===== src/rtl/mem_access_ctrl.sv =====
// rtl/mem_access_ctrl.sv - memory access stage turning CU strobes into a req/ack memory transaction
// Optional REQ watchdog enabled by defining MEM_TIMEOUT_EN.
module mem_access_ctrl #(
    parameter int ADDR_W         = 32,
    parameter int DATA_W         = 32,
    parameter int TIMEOUT_CYCLES = 255
) (
    input  logic              clk_100M,
    input  logic              rst,
    input  logic              clk_en,
    output logic              cpu_en,
    input  logic              IRWrite,
    input  logic              IorD,
    input  logic              MemtoWrite,
    input  logic [ADDR_W-1:0] pc,
    input  logic [ADDR_W-1:0] alu_out,
    input  logic [DATA_W-1:0] wdata,
    output logic [DATA_W-1:0] instr,
    output logic [DATA_W-1:0] mdr,
    output logic              mem_req,
    output logic              mem_we,
    output logic [ADDR_W-1:0] mem_addr,
    output logic [DATA_W-1:0] mem_wdata,
    input  logic              mem_ack,
    input  logic [DATA_W-1:0] mem_rdata,
    output logic              mem_err
);

    typedef enum logic [1:0] {IDLE, REQ, DONE} state_t;
    typedef enum logic [1:0] {K_FETCH, K_LOAD, K_STORE} kind_t;

    state_t      state, state_next;
    kind_t       kind;
    logic        we_q;
    logic        acc;
    logic        timeout_hit;
    logic [ADDR_W-1:0] addr_sel;

    assign acc      = IRWrite | IorD;
    assign addr_sel = IorD ? alu_out : pc;
    assign mem_req  = (state == REQ);
    assign mem_we   = we_q & (state == REQ);

`ifdef MEM_TIMEOUT_EN
    localparam int CNT_W = ($clog2(TIMEOUT_CYCLES + 1) > 8) ? $clog2(TIMEOUT_CYCLES + 1) : 8;
    logic [CNT_W-1:0] req_cnt;

    // Fires on the TIMEOUT_CYCLES-th consecutive REQ cycle without ack.
    assign timeout_hit = (state == REQ) && !mem_ack && (req_cnt == CNT_W'(TIMEOUT_CYCLES - 1));

    always_ff @(posedge clk_100M) begin
        if (rst) begin
            req_cnt <= '0;
            mem_err <= 1'b0;
        end else begin
            if (state == REQ && !mem_ack) begin
                req_cnt <= req_cnt + 1'b1;
            end else begin
                req_cnt <= '0;
            end
            if (timeout_hit) begin
                mem_err <= 1'b1;
            end
        end
    end
`else
    assign timeout_hit = 1'b0;
    assign mem_err     = 1'b0;
`endif

    always_ff @(posedge clk_100M) begin
        if (rst) begin
            state <= IDLE;
        end else begin
            state <= state_next;
        end
    end

    always_comb begin
        state_next = state;
        cpu_en     = 1'b0;
        case (state)
            IDLE: begin
                cpu_en = clk_en & ~acc;
                if (acc && clk_en) begin
                    state_next = REQ;
                end
            end
            REQ: begin
                if (mem_ack || timeout_hit) begin
                    state_next = DONE;
                end
            end
            DONE: begin
                // Holding here until clk_en keeps one transaction per CU access state.
                cpu_en = clk_en;
                if (clk_en) begin
                    state_next = IDLE;
                end
            end
            default: state_next = IDLE;
        endcase
    end

    always_ff @(posedge clk_100M) begin
        if (rst) begin
            kind      <= K_FETCH;
            we_q      <= 1'b0;
            mem_addr  <= '0;
            mem_wdata <= '0;
            instr     <= '0;
            mdr       <= '0;
        end else begin
            if (state == IDLE && acc && clk_en) begin
                mem_addr  <= addr_sel & ~ADDR_W'(3);
                mem_wdata <= wdata;
                we_q      <= IorD & MemtoWrite;
                if (IorD) begin
                    kind <= MemtoWrite ? K_STORE : K_LOAD;
                end else begin
                    kind <= K_FETCH;
                end
            end
            // A timed-out fetch yields 0, which the CPU decodes as NOP.
            if (state == REQ && (mem_ack || timeout_hit)) begin
                case (kind)
                    K_FETCH: instr <= mem_ack ? mem_rdata : '0;
                    K_LOAD:  mdr   <= mem_ack ? mem_rdata : '0;
                    default: ;
                endcase
            end
        end
    end

endmodule


===== config.mk =====
export PLATFORM = ihp-sg13g2
export DESIGN_NAME = mem_access_ctrl
export DESIGN_NICKNAME = d
export VERILOG_FILES = /design/src/rtl/mem_access_ctrl.sv
export SDC_FILE = /design/constraint.sdc
export NUM_CORES = 1
export LEC_CHECK = 0
export BUFFER_PORTS_ARGS = -buffer_cell sg13g2_buf_2
export CORE_MARGIN = 20
export CORE_UTILIZATION = 40
export DETAILED_ROUTE_END_ITERATION = 12
export GPL_TIMING_DRIVEN = 0
export PLACE_DENSITY = 0.66
export SKIP_LAST_GASP = 1
export SYNTH_ARGS = -nofsm -noshare
export SYNTH_HDL_FRONTEND = slang
export SYNTH_SLANG_ARGS = --single-unit

===== constraint.sdc =====
create_clock -name clk_100M -period 1.26 [get_ports clk_100M]
set_clock_uncertainty 0.15 [all_clocks]
set_input_delay 0.063 -clock clk_100M [delete_from_list [all_inputs] [get_ports clk_100M]]
set_output_delay 0.063 -clock clk_100M [all_outputs]
set_load 0.01 [all_outputs]

# Word level (Yosys, flattened, before mapping)
# Index checks and enable logic that the tools add are counted.
[totals] elab_cells=36 inputBits=135 register_bits=131 out_inout_bits=132
[op_classes] n_eq_ne=6 n_bitwise=5 n_mux=9 n_reduce_logical=9
[op_table] operator="two-way mux 32 bit" n=2
[op_table] operator="two-way mux 2 bit" n=5
[op_table] operator="case mux 2 bit (3 select lines)" n=1
[op_table] operator="== test 2 x 1 -> 1 bit (second input constant)" n=2
[op_table] operator="logical AND 1 bit" n=4
[op_table] operator="zero test 2 bit" n=2
[op_table] operator="inequality test 2 bit (second input constant)" n=2
[op_table] operator="AND reduction 2 bit" n=2
[op_table] operator="bitwise AND 1 bit" n=3
[op_table] operator="AND reduction 3 bit" n=1
[op_table] operator="== test 2 bit (second input constant)" n=1
[op_table] operator="inequality test 2 x 1 -> 1 bit (second input constant)" n=1
[op_table] operator="case mux 1 bit (2 select lines)" n=1
[op_table] operator="inverter 1 bit" n=1
[op_table] operator="OR 1 bit" n=1

# Longest topological paths before layout
# Gate-level depths: netlist of run 1.
[logic_depth] ltp_word=4 ltp_mapped=6 depth_no_buf=3

# Least setup slack after synthesis of run 1
# Ideal clock, no wire load.
[synth_path] path_kind="reg2reg" startpoint="register state[0]" endpoint="register instr[0]" path_buffers=2 period_less_slack_ns=1.042 setup_time_ns=0.118 arrival_time_ns=0.774 stages_incl_launch_ff=6 path_slack_ns=0.218 required_time_ns=0.992 path_cell_list="dfrbpq_1 > nor2b_2 > nand3b_1 > buf_4 > buf_16 > mux2_1"
[synth_via] elab_chain_cells=3
[synth_lines] element="from (decl)" line_no="32" text="state_t state, state_next;"
[synth_lines] element="from (signal assigned)" line_no="75" text="state <= state_next;"
[synth_lines] element="== test 2 x 1 -> 1 bit"
[synth_lines] element="named net mem_req" line_no="20" text="output logic mem_req,"
[synth_lines] element="logical AND 1 bit" line_no="125" text="if (state == REQ && (mem_ack || timeout_hit)) begin"
[synth_lines] element="AND reduction 2 bit (no source line)"
[synth_lines] element="to (signal assigned)" line_no="127" text="K_FETCH: instr <= mem_ack ? mem_rdata : '0;"
[synth_lines] element="to (decl)" line_no="18" text="output logic [DATA_W-1:0] instr,"
# The timed path passes the listed nets, and every way through them passes these cells.
# A chain may end at the register's enable or synchronous reset.

# Worst setup path in the final report of run 1
[layout_path] startpoint="input port IorD" endpoint="register mem_addr[23]"
[layout_via] elab_chain_cells=3 elab_cells_between_ends=4 cone_classes="mux: 1; bitwise: 1; reduce/logical: 2"
[layout_lines] element="from (decl)" line_no="13" text="input logic IorD,"
[layout_lines] element="OR 1 bit" line_no="39" text="assign acc = IRWrite | IorD;"
[layout_lines] element="logical AND 1 bit (2 in series)" line_no="114" text="if (state == IDLE && acc && clk_en) begin"
[layout_lines] element="to (signal assigned)" line_no="115" text="mem_addr <= addr_sel & ~ADDR_W'(3);"
[layout_lines] element="to (decl)" line_no="22" text="output logic [ADDR_W-1:0] mem_addr,"
# Parallel ways exist; a longest one is shown, timed or not.

==> impl_metrics.py, run 1 <==
metrics = {
    "run_status": {
        "status": "finished, violations left",
        "violations": "max-fanout violations",
    },
    "logic_synthesis": {
        "synth_area_leader_cell": "dfrbpq_1",
        "ys_warn_count": 1,
        "synth.avg_cell_area_um2": 19.1,
        "ys_seq_elements": 130,
        "syn-cell-area_um2": 12400,
        "synth_top_area_share_pct": 51.5,
        "yosys-top-cells-area": "dfrbpq_1 (52%), mux2_1 (19%), nor2b_1 (12%), nand2_1 (3.6%), nand2b_1 (2.3%)",
        "synthXorXnorAreaFrac_pct": 0,
        "synthSimpleGateAreaFrac_pct": 20.7,
        "synth.area.mux_share_pct": 18.8,
        "yosysSeqAreaShare_pct": 51.5,
        "synth_comb_area_leader": "simple AND/OR/NAND/NOR gates",
        "synth_compound_area_share_pct": 2.36,
        "postSynthCellCount": 649,
        "synthDistinctLibCells": 22,
    },
    "routing": {
        "dr.pass1.iters": 4,
        "via_per_inst": 4.87,
        "wirelength_mm": 34.0,
        "wire_per_inst_um": 26.9,
        "ant_nets": 0,
        "remaining_drc_errors": 0,
        "drtIter0Drc": 216,
        "vias": 6165,
    },
    "clock_tree": {
        "htreeDepth": 5,
        "root_buffer": "buf_8",
        "clk_latency_ps": 370,
        "clk_pin_slew_worst_paths_ps": 20,
        "clockBufferDepth": 3,
        "cts_num_sinks": 130,
        "cts_tree": "done",
        "cts_buffers": 49,
    },
    "cells_and_area": {
        "stdcell_count": 1267,
        "antenna_cells": 0,
        "syn_to_final_growth_pct": 59.4,
        "fin_util_pct": 66.2,
        "final_common_cell": "buf_2",
        "layout_common_cells": "buf_2 (265), nor2b_1 (160), dfrbpq_1 (130), tiehi (130), dlygate4sd3_1 (129)",
        "nets": 1402,
        "n_fill_cell": 1408,
        "drive_gt1_share_pct": 27.2,
    },
    "floorplan": {
        "initial_core_util_pct": 41.5,
        "die_h_um": 216,
        "rows": 45,
        "nWellTaps": 0,
        "core_area_um2": 29800,
        "die_w_um": 216,
        "ios": 267,
        "dieArea_um2": 46600,
    },
    "global_route": {
        "grt-busiest-layer": "Metal2",
        "grtUsagemetal3_pct": 15.7,
        "antenna_found_initial": 0,
        "gr-usage-metal2_pct": 23.8,
        "grt_max_degree": 17,
        "grt_usage_pct": 9.71,
        "gr-usage-metal4_pct": 0.163,
        "grt_first_pass_wirelength_mm": 50.0,
        "grt_pass1_vias": 6773,
        "grt.overflow.total": 0,
    },
    "power_and_ir_drop": {
        "p_leak_nw": 812,
        "p_seq_share_pct": 47.0,
        "p_comb_share_pct": 10.3,
        "switching_share_pct": 16.9,
        "power_switching_mw": 2.11,
        "p_int_mw": 10.3,
        "p_total_mw": 12.4,
        "vdd_drop_max_v": 0.0119,
        "p_clk_share_pct": 42.7,
        "p_per_area_nw_per_um2": 631,
    },
    "critical_path": {
        "crit_path_end_kind": "flop",
        "critPathArrivalTime_ps": 1330,
        "start_kind": "input pin",
        "crit_required_ps": 1360,
        "critPathKind": "input pin to flop",
        "crit_fanout": 8,
    },
    "run": {
        "max-cap-violations": 0,
    },
    "timing": {
        "period_share_pct": 97.8,
        "drv_fanout": 1,
        "rsz0062_at_grt": "true",
        "worst_slack_ps": 28.3,
        "relSlewSlack_pct": 91.0,
        "worstMarginPinSlew_ps": 225,
        "finalSetupViolCount": 0,
        "finalHoldViolCount": 0,
        "max_freq_mhz": 812,
        "fin_crit_ps": 1230,
        "slew_violations": 0,
    },
    "min_path": {
        "hold_class": "input pin to flop",
    },
    "place": {
        "hpwl_mm": 24.7,
        "gp_congestion": 0.566,
        "post-place-cells": 1082,
        "pre_cts_ws_ps": -448,
        "portBuffers": 256,
    },
}
[path summary, 6_finish.rpt]
kind,startpoint,endpoint,slack (ps),cells past startpoint
setup / recovery,IorD,mem_addr[23],30,7
hold / removal,IRWrite,mem_wdata[0],50,5
setup reg to reg,state[0],instr[8],40,6
hold reg to reg,state[1],state[1],210,2
[synth_stat cells, drive strengths merged]
master	n
a21oi	31
a22oi	1
and2	1
buf	55
dfrbpq	130
inv	2
mux2	128
nand2	62
nand2b	32
nand3	1
nand3b	1
nor2	37
nor2b	162
nor3	3
or3	1
tiehi	1
tielo	1
[stage by stage]
stage / instance area (um2) / TNS, ps / hold WS [ps]
4_1_cts: 19700 / -5.39 / 26.1
6_report: 19700 / 0 / 46.2
5_1_grt: 19700 / -253 / 43.9
3_5_place_dp: 16000 / -39290 / 148
2_1_floorplan: 13300 / 0 / 63.6
3_3_place_gp: 15600 / 0 / 148
[flip-flops by register name, summed over array words and instances, names as in the netlist]
register   cells
instr         32
mdr           32
mem_wdata     32
mem_addr      30
kind           2
state          2
[final cells by class]
cell class / count / area [um2] / share of cell area, %
Clock inverter: 2 / 10.9 / 0.0552
Clock buffer: 49 / 1500 / 7.63
Multi-Input combinational cell: 460 / 5170 / 26.2
Timing Repair Buffer: 436 / 4880 / 24.7
Sequential cell: 130 / 6370 / 32.3
Buffer: 55 / 809 / 4.10
Tie cell: 133 / 965 / 4.90
Inverter: 2 / 10.9 / 0.0552
[repair_timing]
action / in CTS / in global routing
cloned: 0 / 0
gates resized for setup: 11 / 14
setup buffers: 3 / 2
setup endpoints to repair: 102 / 97
hold endpoints to repair: 130 / 3
hold buffers: 130 / 1
pin swaps: 0 / 1
[critical path, cell delays in order]
cell,delay [ps]
dlygate4sd3_1,400
buf_8,110
buf_1,110
nand2b_1,100
a21oi_1,70
dlygate4sd3_1,380
mux2_1,90
[power by group through the flow]
stage	Sequential, mW	Combinational [mW]	Clock, mW
global route	5.85	1.39	5.58
floorplan	5.91	0.565	0
CTS	5.84	1.26	5.37
finish	5.84	1.29	5.32
global placement	5.88	0.960	0
detailed placement	5.88	1.00	0
[metal layers]
layer,up-vias,wire [um]
Metal1,3318,-
Metal2,2758,18000
Metal3,89,15400
Metal4,0,678
Metal5,-,0
[logic make-up (layout without fill, tap and decap cells)]
kind of cell / after synthesis / count (layout)
AO/OA/AOI/OAI: 32 / 32
buffers and inverters: 57 / 544
flip-flops: 130 / 130
multiplexers: 128 / 128
other: 2 / 133
AND/OR/NAND/NOR: 300 / 300
Power figures use the tool's default switching activity.
==> run 2: changes to the inputs <==
Settings changed: RECOVER_POWER from default to 50.
==> run 2 against run 1 <==
Sequential power is essentially flat. Via count rose by 0.19%. Utilization fell by 0.22 points. Sequential share of layout area up 0.11 points. Critical endpoint is now mem_addr[24]. Clock-buffer cell count unchanged. Clock power is essentially flat. Final area shrank 0.33%. Largest power group unchanged. First-iteration DRC count rose by 5.1%. Critical path depth up 1. The run still ends with max-fanout violations unresolved.
==> impl_metrics.py, run 2 (same netlist as run 1, synthesis figures left out) <==
metrics = {
    "critical_path": {
        "timing.rr.start": "state[0]",
        "r2r_end": "instr[8]",
        "crit_fanout": 8,
        "start_kind": "input pin",
        "critPathKind": "input pin to flop",
        "critPathArrivalTime_ps": 1320,
        "crit_path_end_kind": "flop",
        "crit_required_ps": 1350,
        "r2r_setup_slack_ps": 30,
        "reg2reg_depth": 6,
    },
    "clock_tree": {
        "cts_num_sinks": 130,
        "clk_pin_slew_worst_paths_ps": 20,
        "clockBufferDepth": 3,
        "htreeDepth": 5,
        "clk_latency_ps": 370,
        "root_buffer": "buf_8",
        "cts_tree": "done",
        "cts_buffers": 49,
    },
    "cells_and_area": {
        "syn_to_final_growth_pct": 58.9,
        "largest_registers": "instr x32, mdr x32, mem_wdata x32",
        "multi_input_area_um2": 5170,
        "layout_common_cells": "buf_2 (229), nor2b_1 (160), dfrbpq_1 (130), tiehi (130), dlygate4sd3_1 (129)",
        "antenna_cells": 0,
        "n_fill_cell": 1422,
        "fin_area_um2": 19700,
        "fin_util_pct": 65.9,
        "final_common_cell": "buf_2",
        "nets": 1402,
        "seq_area_um2": 6370,
        "drive_gt1_share_pct": 24.3,
    },
    "floorplan": {
        "die_w_um": 216,
        "rows": 45,
        "die_h_um": 216,
        "dieArea_um2": 46600,
        "core_area_um2": 29800,
        "initial_core_util_pct": 41.5,
        "ios": 267,
        "nWellTaps": 0,
    },
    "power_and_ir_drop": {
        "p_per_area_nw_per_um2": 633,
        "p_leak_nw": 811,
        "vdd_drop_max_v": 0.0119,
    },
    "timing": {
        "max_freq_mhz": 814,
        "finalSetupViolCount": 0,
        "finalHoldViolCount": 0,
        "drv_fanout": 1,
        "slew_violations": 0,
        "rsz0062_at_grt": "true",
        "fin_crit_ps": 1230,
        "period_share_pct": 97.5,
        "relSlewSlack_pct": 91.4,
        "worstMarginPinSlew_ps": 216,
    },
    "routing": {
        "remaining_drc_errors": 0,
        "drtIter0Drc": 227,
        "wirelength_mm": 34.1,
        "metal2_length_mm": 17.9,
        "dr.pass1.iters": 4,
        "wl_metal4_um": 757,
        "vias": 6177,
        "ant_nets": 0,
        "wire_per_inst_um": 26.9,
        "via_per_inst": 4.88,
        "metal3_length_mm": 15.4,
    },
    "run_status": {
        "status": "finished, violations left",
        "violations": "max-fanout violations",
    },
    "global_route": {
        "grt_max_degree": 17,
        "grt_usage_pct": 9.71,
        "grt_pass1_vias": 6773,
        "grt.overflow.total": 0,
        "antenna_found_initial": 0,
        "grt_first_pass_wirelength_mm": 50.0,
    },
    "place": {
        "gp_congestion": 0.566,
        "hpwl_mm": 24.7,
        "dpl_cell_area_um2": 16000,
        "portBuffers": 256,
    },
    "min_path": {
        "hold_start": "IRWrite",
        "hold_class": "input pin to flop",
        "hold_depth": 5,
        "min_to": "mem_wdata[0]",
    },
    "run": {
        "max-cap-violations": 0,
    },
}
-- run 2: changes by cell type in the layout (fill, tap and decap cells not counted) --
cell	change
buf_1	+36
buf_2	-36
-- run 2: worst max path at each step --
stage / startpoint / slack, ps / cells after the start / to
6_report: IorD / 30 / 8 / mem_addr[24]
5_1_grt: IorD / -30 / 8 / mem_addr[8]
4_1_cts: state[0] / -5 / 6 / instr[8]
3_5_place_dp: rst / -450 / 8 / mdr[29]
3_3_place_gp: rst / 40 / 5 / instr[14]
2_1_floorplan: state[0] / 220 / 5 / instr[0]
-- run 2: stage by stage --
step,hold slack (ps),setup TNS (ps),instances,power [mW],setup WS (ps)
floorplan,63.6,0,780,6.47,218
global placement,148,0,1036,6.84,39.1
detailed placement,148,-39290,1082,6.88,-448
CTS,26.1,-5.39,1266,12.5,-5.39
global route,43.9,-253,1267,12.8,-25.8
finish,48.6,0,1267,12.4,31.2
-- run 2: area by class of cell --
type	count	share of cell area (%)
plain buffers	55	4.12
clock buffers	49	7.65
clock inverters	2	0.0554
inverters	2	0.0554
multi-input cells	460	26.3
flip-flops and latches	130	32.4
tie cells	133	4.91
repair buffers	436	24.5
-- run 2: worst max-delay path: stages --
cell,delay (ps)
dlygate4sd3_1,400
buf_8,100
nor2_1,110
or3_1,120
buf_4,110
buf_8,80
buf_2,140
mux2_1,190
-- run 2: power by group --
group          switching (mW)  internal [mW]
logic                   0.506          0.772
registers              0.0472           5.80
clock network            1.56           3.76
total                    2.11           10.3
-- run 2: what timing repair did --
action	in CTS	in global routing
hold buffers	130	1
endpoints found under the setup margin	102	97
resized for setup	11	14
setup buffers	3	2
hold endpoints to repair	130	3
pin swaps	0	1
-- run 2: layer usage --
layer	GRT usage [%]	up-vias	part of all wire, %
Metal2	23.8	2770	53
Metal3	15.7	87	45
Metal4	0.163	2	2.2
Metal5	0	-	0.041
Metal1	-	3318	-
==> run 3: changes to the inputs <==
Settings changed: ABC_AREA from default to 1, CORE_ASPECT_RATIO from default to 1.1.
==> run 3 against run 2 <==
The run still ends with max-fanout violations unresolved. Final cell count is 20% higher. Register-to-register slack worse by 30 ps. Non-clock buffer count up 50.
==> impl_metrics.py, run 3 <==
metrics = {
    "critical_path": {
        "crit_required_ps": 1370,
        "reg2reg_depth": 12,
        "crit_path_top_delay_cell": "dfrbpq_2",
        "start_kind": "flop",
        "r2r_end": "mdr[15]",
        "cp_slowest_stage_delay_ps": 210,
        "crit_chain": "inv_4, nand3_1, buf_4, buf_16, nor2_2, buf_8, buf_16, buf_16, buf_16, nand2_2, nand2_2, nor2_2",
        "crit_fanout": 8,
        "critPathKind": "flop to flop",
        "setup.worst_path.start": "state[1]",
        "path_delay_family": "buffers and inverters",
        "crit_path_end_kind": "flop",
        "timing.rr.start": "state[1]",
        "critPathArrivalTime_ps": 1360,
        "crit_buf_inv": 7,
        "r2r_setup_slack_ps": 4,
        "cpMostUsedCell": "buf_16",
    },
    "place": {
        "portBuffers": 257,
        "hpwl_mm": 28.1,
        "dpl_cell_area_um2": 16300,
        "gp_congestion": 0.589,
    },
    "min_path": {
        "hold_start": "mem_ack",
        "min_to": "state[0]",
        "hold_depth": 5,
        "hold_class": "input pin to flop",
    },
    "floorplan": {
        "nWellTaps": 0,
        "rows": 48,
        "dieArea_um2": 47400,
        "initial_core_util_pct": 41.2,
        "ios": 267,
        "die_h_um": 226,
        "die_w_um": 209,
        "core_area_um2": 30700,
    },
    "power_and_ir_drop": {
        "p_seq_share_pct": 46.1,
        "power_switching_mw": 2.43,
        "p_comb_share_pct": 13.1,
        "switching_share_pct": 18.7,
        "p_per_area_nw_per_um2": 624,
        "p_total_mw": 13.0,
        "p_int_mw": 10.6,
        "vdd_drop_max_v": 0.0165,
        "p_clk_share_pct": 40.9,
        "p_leak_nw": 793,
    },
    "logic_synthesis": {
        "synthXorXnorAreaFrac_pct": 0,
        "synth.area.mux_share_pct": 0,
        "synth_area_leader_cell": "dfrbpq_1",
        "synthDistinctLibCells": 21,
        "synth_comb_area_leader": "simple AND/OR/NAND/NOR gates",
        "yosys-top-cells-area": "dfrbpq_1 (50%), nand2_1 (12%), nor2_1 (9.7%), nor2b_1 (4.6%), a21oi_1 (3.7%)",
        "yosysMostFrequentCell": "nand2_1",
        "synth_compound_area_share_pct": 3.67,
        "synth_top_area_share_pct": 50.5,
        "ys_seq_elements": 130,
        "synth.top_cells.by_count": "nand2_1 (210), nor2_1 (169), dfrbpq_1 (130), nor2b_1 (64), a21oi_1 (51)",
        "syn-cell-area_um2": 12600,
        "postSynthCellCount": 860,
        "ys_warn_count": 1,
        "yosysSeqAreaShare_pct": 50.5,
        "synthSimpleGateAreaFrac_pct": 37.4,
        "synth_flop_cell": "dfrbpq_1",
        "synth.avg_cell_area_um2": 14.7,
    },
    "clock_tree": {
        "clk_latency_ps": 370,
        "clockBufferDepth": 3,
        "cts_buffers": 49,
        "cts_tree": "done",
        "clk_pin_slew_worst_paths_ps": 30,
        "htreeDepth": 5,
        "root_buffer": "buf_8",
        "cts_num_sinks": 130,
    },
    "routing": {
        "dr.pass1.iters": 4,
        "via_per_inst": 4.92,
        "remaining_drc_errors": 0,
        "drtIter0Drc": 242,
        "metal3_length_mm": 16.1,
        "vias": 7477,
        "wl_metal4_mm": 1.22,
        "ant_nets": 0,
        "wirelength_mm": 37.9,
        "metal2_length_mm": 20.6,
        "wire_per_inst_um": 24.9,
    },
    "cells_and_area": {
        "drive_gt1_share_pct": 23.9,
        "antenna_cells": 0,
        "fin_area_um2": 20800,
        "syn_to_final_growth_pct": 65.0,
        "layout_common_cells": "nand2_1 (184), buf_1 (184), buf_2 (176), nor2_1 (155), dlygate4sd3_1 (135)",
        "largest_registers": "instr x32, mdr x32, mem_wdata x32",
        "nets": 1654,
    },
    "global_route": {
        "antenna_found_initial": 0,
        "grt_pass1_vias": 7763,
        "grt_max_degree": 17,
        "grt.overflow.total": 0,
        "grt_first_pass_wirelength_mm": 56.1,
        "grt_usage_pct": 10.6,
    },
    "timing": {
        "max_freq_mhz": 796,
        "rsz0062_at_grt": "true",
        "fin_crit_ps": 1260,
        "worstMarginPinSlew_ps": 281,
        "finalSetupViolCount": 0,
        "slew_violations": 0,
        "finalHoldViolCount": 0,
        "relSlewSlack_pct": 88.8,
        "period_share_pct": 99.7,
        "drv_fanout": 1,
    },
    "run_status": {
        "status": "finished, violations left",
        "violations": "max-fanout violations",
    },
    "run": {
        "max-cap-violations": 0,
    },
}
[run 3: cell count changes in the layout (fill, tap and decap cells not counted), sizes merged, moves of 17 or more]
cell | before | now
nand2 | 62 | 240
nor2 | 37 | 174
mux2 | 128 | 0
nor2b | 162 | 65
buf | 411 | 454
inv | 4 | 47
nand3b | 1 | 32
nand3 | 1 | 24
a21oi | 31 | 51
nand2b | 32 | 13
nor3 | 3 | 20
[run 3: power by group through the flow]
stage	sequential, mW	combinational, mW	clock, mW
after floorplan	6.06	0.675	0
after global placement	6.02	1.22	0
after detailed placement	6.03	1.30	0
after CTS	5.99	1.65	5.36
after global routing	6.00	1.85	5.58
final	5.99	1.70	5.31
[run 3: stage by stage]
step	std cells	setup slack, ps	TNS, ps	hold slack [ps]	util, %
5_1_grt	1519	-56.7	-771	31.8	67.9
4_1_cts	1513	0.784	0	5.81	66.9
3_3_place_gp	1248	94.2	0	57.4	51.9
3_5_place_dp	1309	-650	-41820	64.8	53.3
2_1_floorplan	991	233	0	-30.7	-
6_report	1519	4.24	0	9.78	67.9
[run 3: final cells by class]
class	count	area [um2]
fill	1542	9840
sequential	130	6380
timing repair buffer	478	5500
multi-input combinational	619	5330
clock buffer	49	1500
tie	133	965
buffer	63	876
inverter	45	254
clock inverter	2	10.9
[run 3: layer usage]
metal | vias up | share of wire, % | GRT usage (%)
Metal2 | 3383 | 54 | 27.1
Metal4 | 0 | 3.2 | 0.716
Metal3 | 152 | 42 | 16.0
Metal1 | 3942 | - | -
Metal5 | - | 0 | 0
[run 3: worst max-delay path by stage]
| stage | to | slack (ps) | depth (start not counted) |
|---|---|---|---|
| after floorplan | instr[0] | 230 | 7 |
| after global placement | mem_addr[30] | 90 | 8 |
| after detailed placement | mdr[9] | -650 | 12 |
| after CTS | cpu_en | 0.8 | 6 |
| after global routing | mdr[4] | -60 | 11 |
| final | mdr[15] | 4 | 12 |
[run 3: logic make-up (layout without fill, tap and decap cells)]
group           after synthesis  in the layout
simple gates                568            568
flops                       130            130
buf+inv                     109            637
compound gates               51             51
other cells                   2            133
[run 3: worst min-delay path: stages]
cell	delay, ps
buf_8	60
buf_1	170
inv_1	90
nand2_1	50
a21oi_1	50
[run 3: timing repair]
| action | CTS | global route |
|---|---|---|
| pin swaps | 4 | 13 |
| endpoints found under the hold margin | 128 | 0 |
| setup endpoints to repair | 112 | 111 |
| gates resized for setup | 56 | 77 |
| hold buffers | 136 | 0 |
| setup buffers | 18 | 8 |
